$ cat src/rtl/sbox_bank_arbiter_pkg.sv
// Shared definitions for the masked S-box bank arbiter: requester tags and
// the width helper for the in-flight counter.
package sbox_bank_arbiter_pkg;

    localparam logic TAG_DAT = 1'b0;
    localparam logic TAG_KEY = 1'b1;

    // Bits needed to hold 0..max_val, never less than one.
    function automatic int cnt_width(input int max_val);
        return (max_val < 2) ? 1 : $clog2(max_val + 1);
    endfunction

endpackage

$ cat src/rtl/sbox_tag_pipe.sv
// LATENCY-deep {valid, tag} shift register that tracks which requester owns
// each operand inside the free-running S-box bank.
module sbox_tag_pipe #(
    parameter int LATENCY = 4
) (
    input  logic clk,
    input  logic rst_n,
    input  logic v_i,
    input  logic tag_i,
    output logic v_o,
    output logic tag_o
);

    logic [LATENCY-1:0] v_q;
    logic [LATENCY-1:0] tag_q;

    always_ff @(posedge clk) begin
        if (!rst_n) begin
            v_q   <= '0;
            tag_q <= '0;
        end else begin
            v_q[0]   <= v_i;
            tag_q[0] <= tag_i;
            for (int i = 1; i < LATENCY; i++) begin
                v_q[i]   <= v_q[i-1];
                tag_q[i] <= tag_q[i-1];
            end
        end
    end

    assign v_o   = v_q[LATENCY-1];
    assign tag_o = tag_q[LATENCY-1];

endmodule

$ cat src/rtl/sbox_bank_arbiter.sv
// Round-robin arbiter sharing one pipelined masked S-box bank between the
// round datapath and the key schedule; results are routed back by tag.
module sbox_bank_arbiter
    import sbox_bank_arbiter_pkg::*;
#(
    parameter int D       = 2,
    parameter int LATENCY = 4
) (
    input  logic                           clk,
    input  logic                           rst_n,
    input  logic                           dat_in_valid,
    output logic                           dat_in_ready,
    input  logic [32*D-1:0]                dat_in_sh,
    input  logic                           key_in_valid,
    output logic                           key_in_ready,
    input  logic [32*D-1:0]                key_in_sh,
    input  logic                           rnd_valid,
    output logic                           rnd_ready,
    output logic [32*D-1:0]                sbox_in,
    input  logic [32*D-1:0]                sbox_out,
    output logic                           dat_out_valid,
    output logic                           key_out_valid,
    output logic [32*D-1:0]                res_sh,
    output logic                           busy,
    output logic [cnt_width(LATENCY)-1:0]  in_flight
);

    localparam int CW = cnt_width(LATENCY);

    logic          issue;
    logic          grant_key;
    logic          ptr_q, ptr_d;
    logic [CW-1:0] in_flight_q, in_flight_d;
    logic          last_v;
    logic          last_tag;

    // Held in reset so that no ready or operand leaks out while rst_n is low.
    assign issue = rst_n & rnd_valid & (dat_in_valid | key_in_valid);

    // ptr_q holds the last winner; on contention the other side wins.
    assign grant_key = key_in_valid & (~dat_in_valid | (ptr_q == TAG_DAT));

    assign dat_in_ready = issue & ~grant_key;
    assign key_in_ready = issue &  grant_key;
    assign rnd_ready    = issue;

    // AND-OR select keeps the bus at zero unless an operand is granted.
    assign sbox_in = ({(32*D){dat_in_ready}} & dat_in_sh)
                   | ({(32*D){key_in_ready}} & key_in_sh);

    always_comb begin
        ptr_d = ptr_q;
        if (issue) begin
            ptr_d = grant_key;
        end
    end

    always_comb begin
        in_flight_d = in_flight_q;
        if (issue && !last_v) begin
            in_flight_d = in_flight_q + CW'(1);
        end else if (!issue && last_v) begin
            in_flight_d = in_flight_q - CW'(1);
        end
    end

    always_ff @(posedge clk) begin
        if (!rst_n) begin
            ptr_q       <= TAG_KEY;
            in_flight_q <= '0;
        end else begin
            ptr_q       <= ptr_d;
            in_flight_q <= in_flight_d;
        end
    end

    sbox_tag_pipe #(
        .LATENCY (LATENCY)
    ) u_tag_pipe (
        .clk   (clk),
        .rst_n (rst_n),
        .v_i   (issue),
        .tag_i (grant_key),
        .v_o   (last_v),
        .tag_o (last_tag)
    );

    assign dat_out_valid = last_v & (last_tag == TAG_DAT);
    assign key_out_valid = last_v & (last_tag == TAG_KEY);
    assign res_sh        = {(32*D){last_v}} & sbox_out;
    assign in_flight     = in_flight_q;
    assign busy          = (in_flight_q != '0);

endmodule

$ cat config.mk
export PLATFORM = ihp-sg13g2
export DESIGN_NAME = sbox_bank_arbiter
export DESIGN_NICKNAME = d
export VERILOG_FILES = /design/src/rtl/sbox_bank_arbiter_pkg.sv /design/src/rtl/sbox_tag_pipe.sv /design/src/rtl/sbox_bank_arbiter.sv
export SDC_FILE = /design/constraint.sdc
export NUM_CORES = 1
export LEC_CHECK = 0
export ABC_AREA = 1
export CAP_MARGIN = 20
export CORE_AREA = 18 18 97 100
export CTS_CLUSTER_DIAMETER = 30
export DETAILED_ROUTE_END_ITERATION = 12
export DIE_AREA = 0 0 115 118
export DONT_BUFFER_PORTS = 1
export GPL_ROUTABILITY_DRIVEN = 0
export PLACE_DENSITY = 0.72
export SLEW_MARGIN = 40
export SYNTH_ARGS = -nofsm -noshare
export SYNTH_HDL_FRONTEND = slang
export SYNTH_SLANG_ARGS = --single-unit
$ cat constraint.sdc
create_clock -name clk -period 1.2 [get_ports clk]
set_clock_uncertainty 0.2 [all_clocks]
set_input_delay 0.06 -clock clk [delete_from_list [all_inputs] [get_ports clk]]
set_output_delay 0.06 -clock clk [all_outputs]
set_load 0.005 [all_outputs]
Yosys cells after proc, flatten, opt, wreduce, memory -nomap -nowiden
Cells that the tools add are included.
Storage, ports and cells
  bits in registers: 12
  latch bits: 0
  RAM bits: 0
  bits in read-only memories: 0
  input port bits: 197
  output and inout port bits: 137
  word-level logic and storage cells: 31
  memories kept: 0
Operators by class
  add/sub/neg operators: 2
  $mul: 0
  div/mod/pow operators: 0
  order comparisons: 0
  equality and inequality tests: 0
  shift operators: 0
  multiplexer cells: 2
  bitwise logic cells: 17
  reductions and logical operators: 6
Operators by type and width (number)
  AND 64 bit: 3
  OR 64 bit: 1
  AND 1 bit: 7
  2-to-1 mux 3 bit: 2
  inverter 1 bit: 4
  adder 3 x 1 -> 3 bit, second input constant: 1
  nonzero test 3 bit: 1
  subtractor 3 x 1 -> 3 bit, second input constant: 1
  logical AND 1 bit: 2
  zero test 1 bit: 2
  OR 1 bit: 2
  nonzero test 2 bit: 1

Longest topological paths before layout
Gate-level depths: netlist (run 1).
  depth after elaboration: 7
  depth in mapped cells: 9
  depth with buffers taken out: 8

Modules after synthesis
Synthesis (run 1) repeated with hierarchy kept, for this count alone.
Second synthesis, totals
  cells, all modules: 413
  area total of the unflattened synthesis: 3501.8 µm²
By module, submodules not included
  sbox_bank_arbiter: times used 1, cells an instance 388, area each 2997.4 µm², sequential area each 196.0 µm²
  sbox_tag_pipe: times used 1, cells an instance 25, area each 504.4 µm², sequential area each 391.9 µm²

Least setup slack after synthesis (run 1)
OpenSTA, ideal clock, no wires.
  path type: reg-to-output
  start: register ptr_q
  end: output sbox_in[14]
  data arrival time: 774 ps
  required time: 940 ps
  slack: 166 ps
  stages on the path, launching flop included: 8
  buffers on the path: 2
  cell sequence: dfrbpq_1 > a21oi_1 > inv_1 > nor2_1 > inv_1 > buf_2 > buf_2 > o21ai_1
RTL lines
  start: declaration: line sbox_bank_arbiter.sv:32  | logic ptr_q, ptr_d;
  start signal: assignment: line sbox_bank_arbiter.sv:72  | ptr_q <= ptr_d;
  inverter 1 bit: line sbox_bank_arbiter.sv:41  | assign grant_key = key_in_valid & (~dat_in_valid | (ptr_q == TAG_DAT));
  OR 1 bit: line sbox_bank_arbiter.sv:41
  AND 1 bit: line sbox_bank_arbiter.sv:41
  AND 1 bit: line sbox_bank_arbiter.sv:44  | assign key_in_ready = issue & grant_key;
  via key_in_ready: line sbox_bank_arbiter.sv:15  | output logic key_in_ready,
  AND 64 bit: line sbox_bank_arbiter.sv:49  | | ({(32*D){key_in_ready}} & key_in_sh);
  OR 64 bit: line sbox_bank_arbiter.sv:49
  end: declaration: line sbox_bank_arbiter.sv:19  | output logic [32*D-1:0] sbox_in,
The timed path passes the listed nets, and every way through them passes these cells.

Worst setup path after layout (run 1)
  start: register ptr_q
  end: output sbox_in[26]
Between the ends
  word-level cells in the longest chain between the ends: 7
Ends and longest elaborated chain
  inverter 1 bit *: line sbox_bank_arbiter.sv:41
  OR 1 bit *: line sbox_bank_arbiter.sv:41
  AND 1 bit *: line sbox_bank_arbiter.sv:41
  inverter 1 bit: line sbox_bank_arbiter.sv:43  | assign dat_in_ready = issue & ~grant_key;
  AND 1 bit: line sbox_bank_arbiter.sv:43
  AND 64 bit: line sbox_bank_arbiter.sv:48  | assign sbox_in = ({(32*D){dat_in_ready}} & dat_in_sh)
  OR 64 bit *: line sbox_bank_arbiter.sv:49
Mark *: on every way between the ends. The rest lies on a longest branch, timed or not.

==> results of run 1 <==
## kinds of logic (layout without fill, tap and decap cells)
kind of cell	after synthesis	count (layout)	share of synthesized area [%]
buf+inv	167	275	30.80
xor+xnor	3	3	1.240
simple gates	153	153	32.14
compound gates	73	73	18.86
flops	12	12	16.74
other cells	1	12	0.2067
## worst max-delay path by stage
stage	cells past startpoint	slack (ns)	to	start
final	8	-0.14	sbox_in[26]	ptr_q$_SDFFE_PN1P_
after global routing	8	-0.19	sbox_in[26]	ptr_q$_SDFFE_PN1P_
after CTS	8	-0.07	sbox_in[6]	ptr_q$_SDFFE_PN1P_
after detailed placement	8	-0.13	sbox_in[11]	ptr_q$_SDFFE_PN1P_
after global placement	7	0.03	sbox_in[41]	ptr_q$_SDFFE_PN1P_
after floorplan	7	0.17	sbox_in[14]	ptr_q$_SDFFE_PN1P_
## flip-flops by register name (all words and copies together) (netlist names)
| name | count |
|---|---|
| u_tag_pipe.tag_q | 4 |
| u_tag_pipe.v_q | 4 |
| in_flight | 3 |
| ptr_q | 1 |
## synth_stat cells, types with 2 or more instances
master / count / share of area, %
a21oi_1: 6 / 1.6
o21ai_1: 67 / 17
buf_1: 8 / 1.7
nor2_2: 2 / 0.62
nor2_1: 7 / 1.4
nor2b_1: 2 / 0.52
inv_1: 145 / 22
nand3_1: 2 / 0.52
buf_2: 6 / 1.6
buf_8: 7 / 4.7
xnor2_1: 3 / 1.2
nand2_1: 139 / 29
dfrbpq_1: 12 / 17
## area by class of cell
class | count | area (um^2) | share of cell area (%)
multi-input cells | 229 | 2001 | 34.84
inverters | 145 | 800.2 | 13.93
repair buffers | 127 | 2221 | 38.66
flip-flops and latches | 12 | 591.5 | 10.30
clock buffers | 3 | 43.55 | 0.7581
tie cells | 12 | 87.09 | 1.516
## metrics by stage
step / utilization, % / worst slack, ns / instance area, um^2 / std cells / TNS [ns]
after global placement: 58.36 / 0.03198 / 3647 / 437 / 0
after floorplan: - / 0.1661 / 3591 / 420 / 0
after detailed placement: 58.71 / -0.1275 / 3669 / 440 / -1.958
after global routing: 91.93 / -0.1882 / 5744 / 528 / -7.652
after CTS: 85.22 / -0.07066 / 5325 / 524 / -2.588
final: 91.93 / -0.1382 / 5744 / 528 / -4.419
## cells in the final DEF (no fill, tap or decap)
cell,netlist,final
a21oi_1,6,4
a21oi_2,0,2
buf_1,8,13
buf_16,0,10
buf_2,6,12
buf_4,1,13
buf_8,7,11
dfrbpq_1,12,10
dfrbpq_2,0,2
dlygate4sd3_1,0,71
inv_1,145,141
inv_2,0,3
inv_4,0,1
nand2_1,139,97
nand2_2,1,43
nand3_1,2,2
nor2_1,7,6
nor2_2,2,3
nor2b_1,2,2
o21ai_1,67,67
tiehi,1,12
xnor2_1,3,3
## where the power goes
| part | internal, mW | switching [mW] |
|---|---|---|
| sequential | 0.562 | 0.00963 |
| combinational | 0.279 | 0.224 |
| clock | 0.0921 | 0.0862 |
| total | 0.933 | 0.319 |
## routing by layer
metal	GRT usage (%)	up-vias
Metal1	-	1382
Metal2	42.38	1617
Metal3	26.39	436
Metal4	4.084	32
Metal5	0.4733	-
## worst max-delay path, cell delays in order (launching register included)
cell and delay [ns]:
dfrbpq_2 0.20, a21oi_2 0.07, buf_1 0.08, nor2_2 0.11, buf_8 0.12, buf_1 0.09
buf_8 0.08, nand2_1 0.06, o21ai_1 0.09
## timing repair
item,CTS,global route
pin swaps,12,11
gates resized for setup,66,58
hold buffers,71,0
setup buffers,11,4
endpoints found under the hold margin,72,0
setup endpoints to repair,77,111
==> flow_summary.ini, run 1 <==
[run_status]
status = finished with violations
failed_checks = negative setup slack

[sta]
fin_crit_ns = 1.338
drv_fanout = 0
report.final.slew_viol_count = 0
setup_ws_ns = -0.1382
slew_headroom_pct = 91.28
post-route-period-util_pct = 111.5
setup_viol = 62
tightest_slew_ns = 0.2187
grt_setup_unrepaired = yes
hold_viol = 0
timing.fmax_mhz = 747.3
holdWs_ns = 0.0006429

[final_layout]
fill_cells = 159
layout-drive-gt1-share_pct = 18.94
num_antenna_cells = 0
nets = 727
area_delta_synth_final_pct = 63.62

[routing]
vias = 3467
firstDrtPassIters = 4
wl_metal3_um = 8996
wirelength_um = 21370
wl_metal2_um = 8834
wl_metal4_um = 3354
via_per_inst = 6.566
routedWlPerCell_um = 40.48
routed.top_layer = Metal5
antenna_left = 0
post-route-drc-count = 0
drtIter0Drc = 313

[logic_synthesis]
avgSynthCellArea_um2 = 8.584
synth_warnings = 1
synth_ff_type = dfrbpq_1
ys_seq_area_share_pct = 16.74
synthDistinctLibCells = 16
ys_seq_elements = 12
syn_inst = 409
synth_area_mm2 = 0.003511

[job]
max-cap-violations = 0

[floorplan]
rows = 21
fp.dieW_um = 115
die_h_um = 118
nWellTaps = 0
core_mm2 = 0.006249
io_pins = 334
initial_utilization_pct = 56.18
die-area_mm2 = 0.01357

[setup_path]
cp-start-kind = register
required_ns = 0.94
reg2reg_to = u_tag_pipe.tag_q[0]$_SDFF_PN0_
r2r_setup_slack_ns = 0.06
r2r_start = ptr_q$_SDFFE_PN1P_
criticalPathCategory = reg -> out
reg2regPathDepth = 5
cp-end-kind = output port
critPathMaxFanout = 7
crit_arrival_ns = 1.08

[clock_network]
numCtsBuffers = 3
clock_latency_ns = 0.17
cts_tree = done
cts_root_buf = buf_4
cts.htree.levels = 1
cts.sinks = 12
clock_path_buffers = 2
clkTransAtPathRegs_ns = 0.05

[grt]
antenna_found_initial = 0
grt_max_degree = 10
overflow = 0
grtUsageTotal_pct = 17.87
grt_pass1_vias = 2905
grt_pass1_wl_um = 25590

[placed_design]
dp_hpwl_um = 13200
port-buffer-count = 0

[pwr]
p_leak_nw = 108.8
p_per_area_mw_per_mm2 = 217.9
power_mw = 1.252
irDropWorstVdd_v = 0.005643

[worst_hold_path]
min_path_type = in -> out
hold_path_depth = 2
hp-start = dat_in_sh[51]
hold_end = sbox_in[51]
No activity file was read; power rests on OpenSTA's default activity.
==> run 2: changes to the inputs <==
--- a/config.mk
+++ b/config.mk
@@ -13,6 +13,7 @@
 export DIE_AREA = 0 0 115 118
 export DONT_BUFFER_PORTS = 1
 export GPL_ROUTABILITY_DRIVEN = 0
+export GPL_TIMING_DRIVEN = 0
 export PLACE_DENSITY = 0.72
 export SLEW_MARGIN = 40
 export SYNTH_ARGS = -nofsm -noshare
==> constraint.sdc (replaced) <==
create_clock -name clk -period 1.2 [get_ports clk]
set_clock_uncertainty 0.2 [all_clocks]
set_input_delay 0.24 -clock clk [delete_from_list [all_inputs] [get_ports clk]]
set_output_delay 0.24 -clock clk [all_outputs]
set_load 0.005 [all_outputs]
==> flow_summary.ini, run 2 (synthesis results as in run 1) <==
[routing]
vias = 2998
antenna_left = 0
drtIter0Drc = 299
wirelength_um = 19280
firstDrtPassIters = 4
post-route-drc-count = 0
via_per_inst = 6.285
routedWlPerCell_um = 40.42

[final_layout]
fill_cells = 161
layout_commonest_cell = inv_1
stdcell_count = 477
layout_common_cells = inv_1 (101), nand2_2 (74), o21ai_1 (67)
nets = 676
num_antenna_cells = 0
fin_util_pct = 91.64
final_cell_area_mm2 = 0.005726
layout-drive-gt1-share_pct = 38.78
area_delta_synth_final_pct = 63.10

[sta]
hold_viol = 0
slew_headroom_pct = 90.26
setup_viol = 86
post-route-period-util_pct = 133.3
fin_crit_ns = 1.600
setup_ws_ns = -0.4001
drv_fanout = 0
tightest_slew_ns = 0.2441
grt_setup_unrepaired = yes
holdWs_ns = 0.02298
report.final.slew_viol_count = 0
timing.fmax_mhz = 624.9
tns_ns = -21.66

[clock_network]
clock_path_buffers = 2
cts_root_buf = buf_4
cts.sinks = 12
cts_tree = done
clkTransAtPathRegs_ns = 0.05
clock_latency_ns = 0.17
numCtsBuffers = 3
cts.htree.levels = 1

[pwr]
p_clk_share_pct = 14.6
sw_frac_of_total_pct = 25.89
power_mw = 1.199
p_leak_nw = 118.8
irDropWorstVdd_v = 0.002319
seqPwrFrac_pct = 47.7
power_frac_comb_pct = 37.7
p_per_area_mw_per_mm2 = 209.3
netSwitchingPower_uw = 310.3
p_int_uw = 888.2

[floorplan]
nWellTaps = 0
die-area_mm2 = 0.01357
initial_utilization_pct = 56.18
rows = 21
die_h_um = 118
fp.dieW_um = 115
io_pins = 334
core_mm2 = 0.006249

[grt]
antenna_found_initial = 0
gr-usage-metal3_pct = 22.57
use_metal4_pct = 0.8509
grt_pass1_wl_um = 22400
grtUsageTotal_pct = 15.46
grt.busiest_layer = Metal2
grt_max_degree = 11
overflow = 0
use_metal2_pct = 40.16
grt_pass1_vias = 2484

[job]
max-cap-violations = 0

[placed_design]
dpl_worst_slack_ns = -0.6518
postPlaceCellArea_mm2 = 0.003841
dp_cells = 440
dp_hpwl_um = 13500
port-buffer-count = 0

[setup_path]
required_ns = 0.76
cp-start-kind = register
cp-end-kind = output port
criticalPathCategory = reg -> out
critPathMaxFanout = 8
r2r_setup_slack_ns = -0.23
crit_arrival_ns = 1.16

[run_status]
status = finished with violations
failed_checks = negative setup slack

[worst_hold_path]
min_path_type = in -> reg
==> run 2: cell types whose count changed in the layout (fill, tap and decap cells not counted), sizes merged <==
cell         before  now
dlygate4sd3      71    0
buf              59   79
==> run 2: layout make-up <==
class                           count  area (um^2)  share of cell area, %
Multi-Input combinational cell    229         2117                  36.98
Tie cell                           12        87.09                  1.521
Timing Repair Buffer               56         1259                  21.99
Buffer                             20        758.4                  13.24
Clock buffer                        3        43.55                 0.7605
Inverter                          145        869.1                  15.18
Sequential cell                    12        591.5                  10.33
==> run 2: routing by layer <==
| metal | wire, um | vias up |
|---|---|---|
| Metal1 | - | 1280 |
| Metal2 | 9058 | 1453 |
| Metal3 | 8264 | 263 |
| Metal4 | 1925 | 2 |
| Metal5 | 30 | - |
==> run 2: worst paths after layout <==
path	from	to	depth (start not counted)
hold / removal	key_in_valid	u_tag_pipe.v_q[0]$_SDFF_PN0_	2
setup / recovery	ptr_q$_SDFFE_PN1P_	sbox_in[27]	9
hold reg to reg	u_tag_pipe.tag_q[0]$_SDFF_PN0_	u_tag_pipe.tag_q[1]$_SDFF_PN0_	2
setup reg to reg	ptr_q$_SDFFE_PN1P_	u_tag_pipe.tag_q[0]$_SDFF_PN0_	14
==> run 2: repair_timing <==
item / 4_1_cts / 5_1_grt
setup buffers: 42 / 8
gates resized for setup: 135 / 103
hold buffers: 0 / 0
endpoints found under the hold margin: 0 / 0
setup endpoints to repair: 126 / 110
pin swaps: 15 / 21
==> run 2: power by group through the flow <==
stage	Combinational, mW	Clock (mW)	Sequential, mW
after global routing	0.480	0.194	0.572
after detailed placement	0.243	0	0.576
after global placement	0.230	0	0.576
after CTS	0.398	0.176	0.571
final	0.451	0.175	0.572
after floorplan	0.185	0	0.572
==> run 2: critical path, stage by stage, from the launching register on <==
cell      delay (ns)
dfrbpq_2        0.19
a21oi_2         0.08
inv_2           0.05
nor2_2          0.09
inv_2           0.06
buf_8           0.08
buf_16          0.08
buf_16          0.07
buf_16          0.07
o21ai_1         0.21
==> run 3: changes to the inputs <==
--- a/config.mk
+++ b/config.mk
@@ -6,6 +6,7 @@
 export NUM_CORES = 1
 export LEC_CHECK = 0
 export ABC_AREA = 1
+export ABC_CLOCK_PERIOD_IN_PS = 1200
 export CAP_MARGIN = 20
 export CORE_AREA = 18 18 97 100
 export CTS_CLUSTER_DIAMETER = 30
@@ -13,7 +14,6 @@
 export DIE_AREA = 0 0 115 118
 export DONT_BUFFER_PORTS = 1
 export GPL_ROUTABILITY_DRIVEN = 0
-export GPL_TIMING_DRIVEN = 0
 export PLACE_DENSITY = 0.72
 export SLEW_MARGIN = 40
 export SYNTH_ARGS = -nofsm -noshare
==> flow_summary.ini, run 3 (synthesis results as in run 1) <==
[setup_path]
r2r_start = u_tag_pipe.v_q[3]$_SDFF_PN0_
critPathMaxFanout = 8
required_ns = 0.76
cp-end-kind = output port
reg2regPathDepth = 8
reg2reg_to = in_flight[2]$_SDFFE_PN0P_
cp-start-kind = register
crit_arrival_ns = 0.96
r2r_setup_slack_ns = 0.08
criticalPathCategory = reg -> out

[routing]
routedWlPerCell_um = 31.99
wirelength_um = 14910
vias = 2594
drtIter0Drc = 192
via_per_inst = 5.567
firstDrtPassIters = 4
antenna_left = 0
post-route-drc-count = 0

[sta]
timing.fmax_mhz = 711.8
fin_crit_ns = 1.405
slew_headroom_pct = 92.28
setup_ws_ns = -0.2048
post-route-period-util_pct = 117.1
hold_viol = 0
tightest_slew_ns = 0.1937
report.final.slew_viol_count = 0
grt_setup_unrepaired = yes
drv_fanout = 0
setup_viol = 65
tns_ns = -11.25

[final_layout]
layout-drive-gt1-share_pct = 18.45
multi_input_area_mm2 = 0.001925
area_delta_synth_final_pct = 25.43
layout_commonest_cell = inv_1
layout_common_cells = inv_1 (135), nand2_1 (118), o21ai_1 (67)
ff_latch_area_um2 = 591.5
fin_util_pct = 70.47
nets = 665
stdcell_count = 466
num_antenna_cells = 0
fill_cells = 336

[clock_network]
numCtsBuffers = 3
cts.sinks = 12
clock_latency_ns = 0.17
clock_path_buffers = 2
cts.htree.levels = 1
cts_root_buf = buf_4
cts_tree = done
clkTransAtPathRegs_ns = 0.04

[placed_design]
dp_cells = 455
dp_hpwl_um = 13420
port-buffer-count = 0

[pwr]
irDropWorstVdd_v = 0.02038
power_mw = 1.045
p_per_area_mw_per_mm2 = 237.3
p_leak_nw = 145.8

[run_status]
failed_checks = negative setup slack
status = finished with violations

[floorplan]
core_mm2 = 0.006249
die_h_um = 118
fp.dieW_um = 115
nWellTaps = 0
rows = 21
initial_utilization_pct = 56.18
die-area_mm2 = 0.01357
io_pins = 334

[grt]
grt_pass1_wl_um = 19180
antenna_found_initial = 0
grt_pass1_vias = 2289
grt_max_degree = 10
grtUsageTotal_pct = 13.01
overflow = 0

[worst_hold_path]
hold_end = u_tag_pipe.v_q[0]$_SDFF_PN0_
hp-start = rst_n
hold_path_depth = 3
min_path_type = in -> reg

[job]
max-cap-violations = 0
==> run 3: cell count changes in the layout (fill, tap and decap cells not counted) <==
cell,previous run,this run
buf_2,9,18
nand2_2,74,22
inv_1,101,135
inv_2,44,10
dlygate4sd3_1,0,2
buf_8,10,16
buf_1,20,19
nor2_1,5,6
buf_4,7,10
nand2_1,66,118
nor2_2,4,3
buf_16,33,3
==> run 3: power by group <==
group	internal, mW	switching (mW)	total (mW)
Clock	0.0919	0.0793	0.171
Sequential	0.562	0.00895	0.571
Combinational	0.134	0.168	0.303
==> run 3: worst max path at each step <==
stage	slack, ns	from	cells past startpoint	to
finish	-0.20	ptr_q$_SDFFE_PN1P_	9	sbox_in[7]
floorplan	-0.1	rst_n	9	sbox_in[14]
global route	-0.28	ptr_q$_SDFFE_PN1P_	9	sbox_in[7]
detailed placement	-0.25	rst_n	10	sbox_in[7]
CTS	-0.22	ptr_q$_SDFFE_PN1P_	9	sbox_in[7]
global placement	-0.12	key_in_valid	8	sbox_in[24]
==> run 3: area by class of cell <==
type	count	share of cell area, %
timing repair buffer	65	21.55
sequential	12	13.43
multi-input combinational	229	43.72
tie	12	1.978
inverter	145	18.34
clock buffer	3	0.9889
==> run 3: worst max-delay path: stages, from the launching register on <==
cell and delay, ns:
dfrbpq_2 0.19, a21oi_2 0.05, buf_1 0.07, nor2_2 0.08, buf_8 0.10, buf_16 0.07, buf_16 0.07, buf_8 0.06
nand2_2 0.04, o21ai_1 0.06
==> run 3: layer usage <==
layer	vias up	global-route usage (%)	wire, um
Metal5	-	0	8
Metal4	2	0.1702	804
Metal2	1188	32.64	7174
Metal3	148	20.37	6920
Metal1	1256	-	-
==> run 3: what timing repair did <==
item,in CTS,in global routing
hold buffers,1,1
pin swaps,5,3
gates resized for setup,26,41
endpoints found under the hold margin,8,1
setup buffers,3,2
endpoints found under the setup margin,121,115
==> run 3: stage by stage <==
step	hold slack, ns	worst slack [ns]	cell area (um^2)
after floorplan	0.04028	-0.09597	3696
after global placement	0.04201	-0.1216	3919
after detailed placement	0.04538	-0.2528	3926
after CTS	0.0005174	-0.2221	4195
after global routing	0.05313	-0.2828	4404
final	0.04605	-0.2048	4404
